### src/rtl/seg7_scan_ctrl.sv
// seg7_scan_ctrl: time-multiplexed NDIG-digit common-anode 7-segment driver with shadow buffering, blanking and cursor blink
module seg7_scan_ctrl #(
  parameter int NDIG = 4,
  parameter int SCAN_DIV = 50000,
  parameter int BLANK = 500,
  parameter int BLINK_FR = 64,
  parameter int LZB = 1
) (
  input  logic              CLK,
  input  logic              nRST,
  input  logic [3:0]        STATE,
  input  logic [4*NDIG-1:0] QUE,
  input  logic [4*NDIG-1:0] DIN,
  input  logic [2:0]        CUR,
  input  logic              LOAD,
  output logic [6:0]        nHEX,
  output logic [NDIG-1:0]   nDIG
);
  localparam int PW = $clog2(SCAN_DIV);
  localparam int DW = NDIG > 1 ? $clog2(NDIG) : 1;
  localparam int FW = BLINK_FR > 1 ? $clog2(BLINK_FR) : 1;
  localparam logic [PW-1:0] PC_MAX = PW'(SCAN_DIV - 1);
  localparam logic [PW-1:0] BLANK_V = PW'(BLANK);
  localparam logic [DW-1:0] DI_MAX = DW'(NDIG - 1);
  localparam logic [FW-1:0] FC_MAX = FW'(BLINK_FR - 1);
  logic [PW-1:0] pc;
  logic [DW-1:0] di;
  logic [FW-1:0] fc;
  logic bp;
  logic [4*NDIG-1:0] que_sh, din_sh, que_e, din_e;
  logic [2:0] cur_sh, cur_e;
  logic pc_wrap, di_wrap, fc_wrap;
  logic [NDIG-1:0] lz;
  logic run, blink;
  logic [3:0] qn, dn;
  logic [6:0] code, hex_d;
  logic [NDIG-1:0] dig_d;

  function automatic logic [6:0] bcd(input logic [3:0] v);
    case (v)
      4'd0: return 7'b1000000;
      4'd1: return 7'b1111001;
      4'd2: return 7'b0100100;
      4'd3: return 7'b0110000;
      4'd4: return 7'b0011001;
      4'd5: return 7'b0010010;
      4'd6: return 7'b0000010;
      4'd7: return 7'b1011000;
      4'd8: return 7'b0000000;
      4'd9: return 7'b0010000;
      default: return 7'b1111111;
    endcase
  endfunction

  function automatic logic [6:0] fac(input logic [3:0] v);
    case (v)
      4'd0: return 7'b0111111;
      4'd1: return bcd(4'd2);
      4'd2: return bcd(4'd3);
      4'd3: return bcd(4'd5);
      4'd4: return bcd(4'd7);
      4'd5: return bcd(4'd1);
      default: return 7'b1111111;
    endcase
  endfunction

  assign pc_wrap = pc == PC_MAX;
  assign di_wrap = pc_wrap && di == DI_MAX;
  assign fc_wrap = di_wrap && fc == FC_MAX;

  always_ff @(posedge CLK or negedge nRST) begin
    if (!nRST) begin
      pc <= '0;
      di <= '0;
      fc <= '0;
      bp <= 1'b0;
    end else begin
      pc <= pc_wrap ? '0 : pc + 1'b1;
      if (pc_wrap) di <= di_wrap ? '0 : di + 1'b1;
      if (di_wrap) fc <= fc_wrap ? '0 : fc + 1'b1;
      if (fc_wrap) bp <= ~bp;
    end
  end

  always_ff @(posedge CLK or negedge nRST) begin
    if (!nRST) begin
      que_sh <= '0;
      din_sh <= '0;
      cur_sh <= '0;
    end else if (LOAD) begin
      que_sh <= QUE;
      din_sh <= DIN;
      cur_sh <= CUR;
    end
  end

  // a LOAD in this cycle already feeds the next registered output
  always_comb begin
    que_e = LOAD ? QUE : que_sh;
    din_e = LOAD ? DIN : din_sh;
    cur_e = LOAD ? CUR : cur_sh;
    qn = que_e[4*di +: 4];
    dn = din_e[4*di +: 4];
    lz = '0;
    run = 1'b1;
    for (int i = NDIG - 1; i >= 0; i--) begin
      run = run && que_e[4*i +: 4] == 4'd0;
      lz[i] = run && i != 0 && LZB != 0;
    end
    blink = bp && {1'b0, cur_e} < 4'(NDIG) && cur_e == 3'(di);
    code = STATE == 4'b0010 ? 7'b0101111 :
           STATE == 4'b0011 ? (lz[di] ? 7'h7F : bcd(qn)) :
           STATE == 4'b0100 ? (blink ? 7'h7F : fac(dn)) : 7'h7F;
    hex_d = pc < BLANK_V ? 7'h7F : code;
    dig_d = pc < BLANK_V ? '1 : ~(NDIG'(1) << di);
  end

  always_ff @(posedge CLK or negedge nRST) begin
    if (!nRST) begin
      nHEX <= 7'h7F;
      nDIG <= '1;
    end else begin
      nHEX <= hex_d;
      nDIG <= dig_d;
    end
  end
endmodule

### config.mk
export PLATFORM = asap7
export DESIGN_NAME = seg7_scan_ctrl
export DESIGN_NICKNAME = d
export VERILOG_FILES = /design/src/rtl/seg7_scan_ctrl.sv
export SDC_FILE = /design/constraint.sdc
export NUM_CORES = 1
export LEC_CHECK = 0
export CAP_MARGIN = 20
export CORE_UTILIZATION = 50
export CORNER = BC
export CTS_CLUSTER_DIAMETER = 25
export CTS_CLUSTER_SIZE = 28
export DETAILED_ROUTE_END_ITERATION = 12
export DONT_BUFFER_PORTS = 1
export GPL_TIMING_DRIVEN = 0
export PLACE_DENSITY = 0.75
export SYNTH_ARGS = -nofsm -noshare
export SYNTH_HDL_FRONTEND = slang
export SYNTH_SLANG_ARGS = --single-unit
### constraint.sdc
# times in ps, capacitances in fF
create_clock -name CLK -period 560 [get_ports CLK]
set_input_delay 56 -clock CLK [delete_from_list [all_inputs] [get_ports CLK]]
set_output_delay 56 -clock CLK [all_outputs]
set_load 0.5 [all_outputs]
==> results of run 1 <==
## Yosys cell counts (3+ instances only)
cell type	count	area share, %
OA211x2	9	1.9
DFFASRHQNx1	71	49
AND3x1	5	0.79
OA21x2	24	4.4
XOR2x2	12	3.5
NOR2x1	6	0.95
AO221x1	5	1.3
AND2x2	21	3.3
OAI21x1	11	2.3
BUFx2	5	0.66
XNOR2x2	8	2.3
AO22x1	3	0.71
INVx2	3	0.32
NAND2x1	39	6.2
OR4x1	9	1.7
BUFx6f	5	1.3
AO33x2	6	1.6
AO32x1	3	0.63
AO21x1	7	1.1
AND4x1	4	0.74
BUFx12f	3	1.4
OR3x1	16	2.5
INVx1	32	2.5
OR2x2	23	3.6
## metrics by stage
stage,setup WS [ps],total power [uW]
floorplan,306,210
global placement,291,213
detailed placement,289,214
CTS,293,336
global route,284,346
finish,293,336
## flip-flops by register name (all words and copies together), names as in the netlist
register  cells
din_sh       16
pc           16
que_sh       16
nHEX          7
fc            6
nDIG          4
cur_sh        3
di            2
bp            1
## metal layers
| layer | vias up | part of all wire, % |
|---|---|---|
| M4 | 49 | 10 |
| M3 | 205 | 46 |
| M2 | 1944 | 38 |
| M6 | 0 | 0 |
| M5 | 0 | 6.7 |
| M1 | 1289 | - |
| M7 | - | 0 |
## layout make-up
type | count | area, sq um | area share, %
flip-flops and latches | 71 | 26.9 | 43.1
multi-input cells | 229 | 24.7 | 39.5
tie cells | 71 | 3.11 | 4.97
well taps | 76 | 2.22 | 3.55
plain buffers | 15 | 2.06 | 3.29
inverters | 35 | 1.57 | 2.52
clock buffers | 14 | 1.39 | 2.22
repair buffers | 2 | 0.394 | 0.630
clock inverters | 2 | 0.146 | 0.233
## report_power, final
group          total (uW)  switching (uW)  internal [uW]
clock network         121            65.2           55.7
logic                58.3            31.9           26.4
registers             156            3.70            153
total                 336             101            235
## repair_timing
action,CTS,global route
setup buffers,0,0
hold buffers,1,0
endpoints found under the hold margin,71,0
## final timing paths
kind,end,slack (ps),depth (start not counted)
worst max-delay path,bp$_DFFE_PN0P_,293,7
worst min-delay path,din_sh[9]$_DFF_PN0_,9,1
worst max register to register,bp$_DFFE_PN0P_,293,7
worst min register to register,pc[0]$_DFF_PN0_,41,0
max in group asynchronous,nDIG[0]$_DFF_PN1_,448,2
min in group asynchronous,pc[12]$_DFF_PN0_,26,1
## logic make-up after synthesis
kind of cell,share of synthesized area [%]
AND/OR/NAND/NOR,21.8
AO/OA/AOI/OAI,16.7
flip-flops,48.7
buffers and inverters,6.57
XOR/XNOR,6.12
other,0.0792
## critical path: stages, from the launching register on
cell and delay (ps):
DFFASRHQNx1 55, OR3x1 32, OR2x2 26, OR5x1 35, OR4x1 37, OR4x1 35, NOR2x1 10, XNOR2x2 22
==> results.toml, run 1 <==
[status]
status = "finished, final reports clean"

[sta]
tns_ps = 0
final-max-slew-violation-count = 0
hold_ws_ps = 9.08
skew_ps = 4.57
slew_headroom_pct = 59.2
post-route-period-util_pct = 47.6
timing.fmax_ghz = 3.75
layout_min_cycle_time_ps = 267
max_slew.worst_pin.slew_ps = 130
finalHoldViolCount = 0
setup_viol = 0
rsz0062_at_grt = "no"

[clock_tree]
cts_resized = 0
cts_sinks = 71
cts-buffers-inserted = 9
clk_pin_slew_worst_paths_ps = 26
cts_max_path_buffers = 2
clk_latency_ps = 48
cts_tree = "done"
h-tree-depth = 3
cts_root_buffer = "BUFx2"

[drt]
firstDrtPassIters = 4
finalWirelength_um = 958
num_vias = 3487
wl_m2_um = 360
wire_per_inst_um = 1.86
avgViaCountPerCell = 6.77
drtIter0Drc = 84
ant_nets = 0
wl_m4_um = 96
dr_wl_m3_um = 436
drc_errors = 0

[die]
start_util_pct = 51.4
die_h_um = 12.5
rows = 38
dieArea_sq_um = 157
dieWidth_um = 12.5
coreArea_sq_um = 107
pin_count = 53

[global_routing]
grt_max_degree = 72
grt_pass1_vias = 3250
grtUsageTotal_pct = 7.87
overflow = 0
busiest_layer = "M2"
grt_util_m4_pct = 3.20
grt_use_m3_pct = 14.1
gr-usage-m2_pct = 18.2
grt_pass1_wl_um = 1540

[layout]
stdcell_count = 515
finalNetCount = 476
drive_above_1_share_pct = 33.5
n_antenna_cell = 0
mostFrequentLayoutCells = "DFFASRHQNx1 (71), TIEHIx1 (71), NAND2x1 (39), INVx1 (32), OA21x2 (24)"
synthToLayoutAreaGrowth_pct = 13.0
final_util_pct = 58.1
final_area_sq_um = 62.4
fill_cells = 548

[pwr]
p_leak_uw = 0.0322
ir_drop_mv = 2.79
powerDensity_nw_per_um2 = 5370

[critical_path]
cp_max_fo = 5
required_ps = 593
critical_path_class = "flop to flop"
timing.rr.start = "pc[0]$_DFF_PN0_"
start_kind = "flop"
endpoint_kind = "flop"
cp.arrival_ps = 300
critPathLaunch = "pc[0]$_DFF_PN0_"

[placed_design]
place_area_sq_um = 60.5
port_buffers = 0
dp.cells = 497
place_congestion = 0.579
hpwl_um = 721

[synthesis]
synthArstFlopShare_pct = 100
synth-seq-area-share_pct = 48.7
netlist_instances = 351
synth_flop_cell = "DFFASRHQNx1"
ys_warn_count = 1
synth_seq_cells = 71
syn-cell-area_sq_um = 55.2
synth_cell_types = 41
syn_area_per_cell_sq_um = 0.157

[run]
drv_cap = 0

[min_path]
hp-class = "input pin to flop"
min-delay-start = "DIN[9]"
Note: power is estimated with default switching activity, not from simulation.
==> inputs of run 2 (changes only) <==
--- a/config.mk
+++ b/config.mk
@@ -13,7 +13,7 @@
 export DETAILED_ROUTE_END_ITERATION = 12
 export DONT_BUFFER_PORTS = 1
 export GPL_TIMING_DRIVEN = 0
-export PLACE_DENSITY = 0.75
+export PLACE_DENSITY = 0.77
 export SYNTH_ARGS = -nofsm -noshare
 export SYNTH_HDL_FRONTEND = slang
 export SYNTH_SLANG_ARGS = --single-unit
==> constraint.sdc (replaced) <==
# times in ps, capacitances in fF
create_clock -name CLK -period 245 [get_ports CLK]
set_input_delay 24.5 -clock CLK [delete_from_list [all_inputs] [get_ports CLK]]
set_output_delay 24.5 -clock CLK [all_outputs]
set_load 0.5 [all_outputs]
==> run 2 against run 1 <==
Clock skew is 0.093 ps higher. Worst hold slack worse by 6.2 ps. Register-to-register slack worse by 290 ps. Total power grew to 2.5 times the previous value. Non-clock buffer count is 102 higher. Combinational power grew to 3.0 times the previous value. Largest power group unchanged. Critical endpoint is now nHEX[6]$_DFF_PN1_. Via count is 15% higher.
==> results.toml, run 2 (synthesis results as in run 1) <==
[status]
status = "finished, final reports clean"

[die]
pin_count = 53
rows = 38
coreArea_sq_um = 107
dieWidth_um = 12.5
start_util_pct = 51.4
die_h_um = 12.5
dieArea_sq_um = 157

[sta]
rsz0062_at_grt = "yes"
final-max-slew-violation-count = 0
layout_min_cycle_time_ps = 243
slew_headroom_pct = 57.6
finalHoldViolCount = 0
setup_viol = 0
post-route-period-util_pct = 99.1
tns_ps = 0
timing.fmax_ghz = 4.12
skew_ps = 4.67
max_slew.worst_pin.slew_ps = 136

[pwr]
powerDensity_nw_per_um2 = 11900
ir_drop_mv = 5.18
p_leak_uw = 0.0398
seq_power_share_pct = 42.4
combPwrFrac_pct = 20.6
p_int_uw = 600
swShare_pct = 28.7
netSwitchingPower_uw = 242
pwr-share-clk_pct = 36.9

[layout]
n_antenna_cell = 0
mostFrequentLayoutCell = "BUFx2"
finalNetCount = 578
largestRegisters = "din_sh: 16 flops, pc: 16 flops, que_sh: 16 flops"
final_area_sq_um = 70.9
synthToLayoutAreaGrowth_pct = 28.3
drive_above_1_share_pct = 46.2
mostFrequentLayoutCells = "BUFx2 (93), DFFASRHQNx1 (71), TIEHIx1 (71), NAND2x1 (39), INVx1 (32)"
fill_cells = 516

[global_routing]
grt_max_degree = 72
grt_pass1_wl_um = 1700
grtUsageTotal_pct = 8.62
overflow = 0
grt_pass1_vias = 3756

[drt]
drtIter0Drc = 82
avgViaCountPerCell = 6.51
ant_nets = 0
firstDrtPassIters = 4
finalWirelength_um = 1080
drc_errors = 0
wire_per_inst_um = 1.75
num_vias = 4018

[critical_path]
critical_path_class = "flop to flop"
cp.arrival_ps = 285
cp_max_fo = 7
start_kind = "flop"
required_ps = 287
endpoint_kind = "flop"

[clock_tree]
cts-buffers-inserted = 9
cts_root_buffer = "BUFx2"
cts_max_path_buffers = 2
cts_sinks = 71
clk_pin_slew_worst_paths_ps = 27
clk_latency_ps = 48
h-tree-depth = 3
cts_tree = "done"

[placed_design]
hpwl_um = 735
port_buffers = 0
place_congestion = 0.581
place_area_sq_um = 60.5

[min_path]
hp-class = "input pin to flop"

[run]
drv_cap = 0
[run 2: final cells by class]
| type | count | area, sq um | area share, % |
|---|---|---|---|
| timing repair buffer | 104 | 8.33 | 11.7 |
| inverter | 35 | 1.65 | 2.33 |
| sequential | 71 | 26.9 | 38.0 |
| multi-input combinational | 229 | 24.8 | 35.0 |
| buffer | 15 | 2.11 | 2.98 |
| tie | 71 | 3.11 | 4.38 |
| tap | 76 | 2.22 | 3.13 |
| clock inverter | 1 | 0.0729 | 0.103 |
| clock buffer | 15 | 1.68 | 2.37 |
[run 2: repair_timing]
action                     4_1_cts  5_1_grt
setup endpoints to repair        5        9
gates resized for setup          3        6
setup buffers                   12       14
pin swaps                        4        9
hold endpoints to repair       109       18
hold buffers                    63       13
cloned                           0        1
[run 2: through the flow]
stage	hold WS, ps	utilization (%)	std cells	total power, uW	worst slack [ps]
2_1_floorplan	-1.29	-	421	479	-0.664
3_3_place_gp	15.8	56.3	497	486	-11.0
3_5_place_dp	15.0	56.3	497	488	-13.2
4_1_cts	0.642	63.5	588	830	0.217
5_1_grt	0.157	65.9	617	867	-2.06
6_report	2.89	65.9	617	842	2.17
[run 2: worst paths after layout]
| path | from | end | slack (ps) | depth (start not counted) |
|---|---|---|---|---|
| min in group asynchronous | nRST | pc[12]$_DFF_PN0_ | 4 | 2 |
| max in group asynchronous | nRST | nHEX[1]$_DFF_PN1_ | 169 | 3 |
| worst max register to register | di[1]$_DFFE_PN0P_ | nHEX[6]$_DFF_PN1_ | 2 | 9 |
| worst min-delay path | LOAD | que_sh[9]$_DFF_PN0_ | 3 | 4 |
| worst min register to register | din_sh[5]$_DFF_PN0_ | din_sh[5]$_DFF_PN0_ | 47 | 2 |
| worst max-delay path | di[1]$_DFFE_PN0P_ | nHEX[6]$_DFF_PN1_ | 2 | 9 |
[run 2: power by group through the flow]
| stage | clock (uW) | combinational (uW) | sequential, uW |
|---|---|---|---|
| 2_1_floorplan | 0 | 112 | 367 |
| 6_report | 311 | 174 | 357 |
| 4_1_cts | 312 | 160 | 358 |
| 3_3_place_gp | 0 | 119 | 367 |
| 5_1_grt | 327 | 181 | 358 |
| 3_5_place_dp | 0 | 121 | 368 |
[run 2: critical path, cell delays in order (launching register included)]
cell	delay, ps
DFFASRHQNx1	46
BUFx6f	20
AND2x4	19
OA211x2	28
OR4x1	30
BUFx6f	16
AO21x1	15
AO221x1	20
OR3x1	20
AO32x1	22
[run 2: per-layer routing]
layer	wire [um]	vias up	GRT usage, %
M6	0	0	0
M5	51	0	3.98
M3	550	284	17.3
M2	366	2184	19.2
M7	0	-	0
M1	-	1493	-
M4	112	57	1.90
==> inputs of run 3 (changes only) <==
--- a/config.mk
+++ b/config.mk
@@ -13,7 +13,7 @@
 export DETAILED_ROUTE_END_ITERATION = 12
 export DONT_BUFFER_PORTS = 1
 export GPL_TIMING_DRIVEN = 0
-export PLACE_DENSITY = 0.77
+export PLACE_DENSITY = 0.7
 export SYNTH_ARGS = -nofsm -noshare
 export SYNTH_HDL_FRONTEND = slang
 export SYNTH_SLANG_ARGS = --single-unit
==> run 3 against run 2 <==
Clock skew up 0.35 ps. Sequential power about the same. Critical path depth down 2. Worst hold slack worse by 0.74 ps. Clock power about the same. Fmax up 0.19%. Wire length unchanged. Die area unchanged. Utilization about the same. Highest routed layer unchanged.
==> results.toml, run 3 (synthesis results as in run 1) <==
[pwr]
powerDensity_nw_per_um2 = 11800
power_uw = 837
p_leak_uw = 0.0398
ir_drop_mv = 5.61

[die]
start_util_pct = 51.4
rows = 38
coreArea_sq_um = 107
die_h_um = 12.5
dieWidth_um = 12.5
pin_count = 53
dieArea_sq_um = 157

[clock_tree]
clk_pin_slew_worst_paths_ps = 27
cts_sinks = 71
cts_max_path_buffers = 2
cts_tree = "done"
cts_root_buffer = "BUFx2"
h-tree-depth = 3
clk_latency_ps = 48
cts-buffers-inserted = 9

[critical_path]
cp_max_fo = 5
endpoint_kind = "flop"
critPathLaunch = "pc[0]$_DFF_PN0_"
required_ps = 280
timing.rr.start = "pc[0]$_DFF_PN0_"
start_kind = "flop"
regToRegSetupSlack_ps = 3
cp.arrival_ps = 277
crit_end = "fc[4]$_DFFE_PN0P_"
reg2reg_depth = 7
critical_path_class = "flop to flop"
rr_endpoint = "fc[4]$_DFFE_PN0P_"

[sta]
layout_min_cycle_time_ps = 242
tns_ps = 0
final-max-slew-violation-count = 0
rsz0062_at_grt = "yes"
max_slew.worst_pin.slew_ps = 131
finalHoldViolCount = 0
slew_headroom_pct = 59.2
post-route-period-util_pct = 98.9
timing.fmax_ghz = 4.13
skew_ps = 5.02
setup_viol = 0

[drt]
firstDrtPassIters = 4
finalWirelength_um = 1080
avgViaCountPerCell = 6.27
ant_nets = 0
num_vias = 3870
drc_errors = 0
drtIter0Drc = 47
wire_per_inst_um = 1.75

[layout]
mostFrequentLayoutCells = "BUFx2 (95), DFFASRHQNx1 (71), TIEHIx1 (71), NAND2x1 (39), INVx1 (32)"
mostFrequentLayoutCell = "BUFx2"
final_util_pct = 65.9
drive_above_1_share_pct = 46.6
n_antenna_cell = 0
finalNetCount = 578
synthToLayoutAreaGrowth_pct = 28.2
largestRegisters = "din_sh: 16 flops, pc: 16 flops, que_sh: 16 flops"
fill_cells = 566

[global_routing]
grtUsageTotal_pct = 8.64
grt_pass1_wl_um = 1720
grt_pass1_vias = 3684
grt_max_degree = 72
overflow = 0

[min_path]
hp-class = "input pin to flop"

[placed_design]
port_buffers = 0
place_congestion = 0.546
hpwl_um = 729

[run]
drv_cap = 0

[status]
status = "finished, final reports clean"
[run 3: layout make-up]
cell class | count | area (sq um) | area share (%)
clock buffer | 13 | 1.47 | 2.08
tap | 76 | 2.22 | 3.13
sequential | 71 | 26.9 | 38.0
inverter | 35 | 1.63 | 2.31
multi-input combinational | 229 | 24.9 | 35.1
buffer | 15 | 2.11 | 2.98
clock inverter | 3 | 0.262 | 0.370
timing repair buffer | 104 | 8.27 | 11.7
tie | 71 | 3.11 | 4.38
[run 3: worst max-delay path: stages, from the launching register on]
cell,delay [ps]
DFFASRHQNx1,46
OR3x1,29
OR2x2,25
OR5x1,37
OR4x1,28
BUFx3,16
OR3x1,22
XOR2x2,25
[run 3: power by group]
part / leakage (uW) / internal (uW) / switching [uW]
Clock: 0.00135 / 149 / 159
Sequential: 0.00830 / 349 / 8.64
Combinational: 0.0302 / 88.6 / 83.0
[run 3: worst min path at each step]
stage / from / to / cells past startpoint
after global routing: DIN[6] / din_sh[6]$_DFF_PN0_ / 3
after global placement: nRST / din_sh[5]$_DFF_PN0_ / 0
after detailed placement: nRST / din_sh[13]$_DFF_PN0_ / 0
final: CUR[1] / cur_sh[1]$_DFF_PN0_ / 3
after floorplan: nRST / nDIG[0]$_DFF_PN1_ / 0
after CTS: DIN[4] / din_sh[4]$_DFF_PN0_ / 3
[run 3: stage by stage]
step | hold WS [ps] | cell area, sq um | cells | setup WS (ps)
global route | -0.681 | 70.8 | 617 | -2.43
global placement | 15.9 | 60.5 | 497 | -10.6
finish | 2.15 | 70.8 | 617 | 2.63
CTS | 0.0548 | 68.6 | 593 | 0.0492
detailed placement | 15.7 | 60.5 | 497 | -11.7
floorplan | -1.29 | 58.3 | 421 | -0.664
[run 3: timing repair]
item | 4_1_cts | 5_1_grt
pin swaps | 4 | 13
hold buffers | 65 | 16
setup buffers | 15 | 7
endpoints found under the hold margin | 109 | 32
setup endpoints to repair | 5 | 8
gates resized for setup | 5 | 5
[run 3: routing by layer]
layer	vias to the layer above	part of all wire [%]	GRT usage (%)	routed length, um
M5	0	4.1	3.28	44
M6	0	0	0	0
M4	44	8.5	2.27	92
M3	189	51	17.0	547
M2	2144	37	20.0	396
M1	1493	-	-	-
M7	-	0	0	0
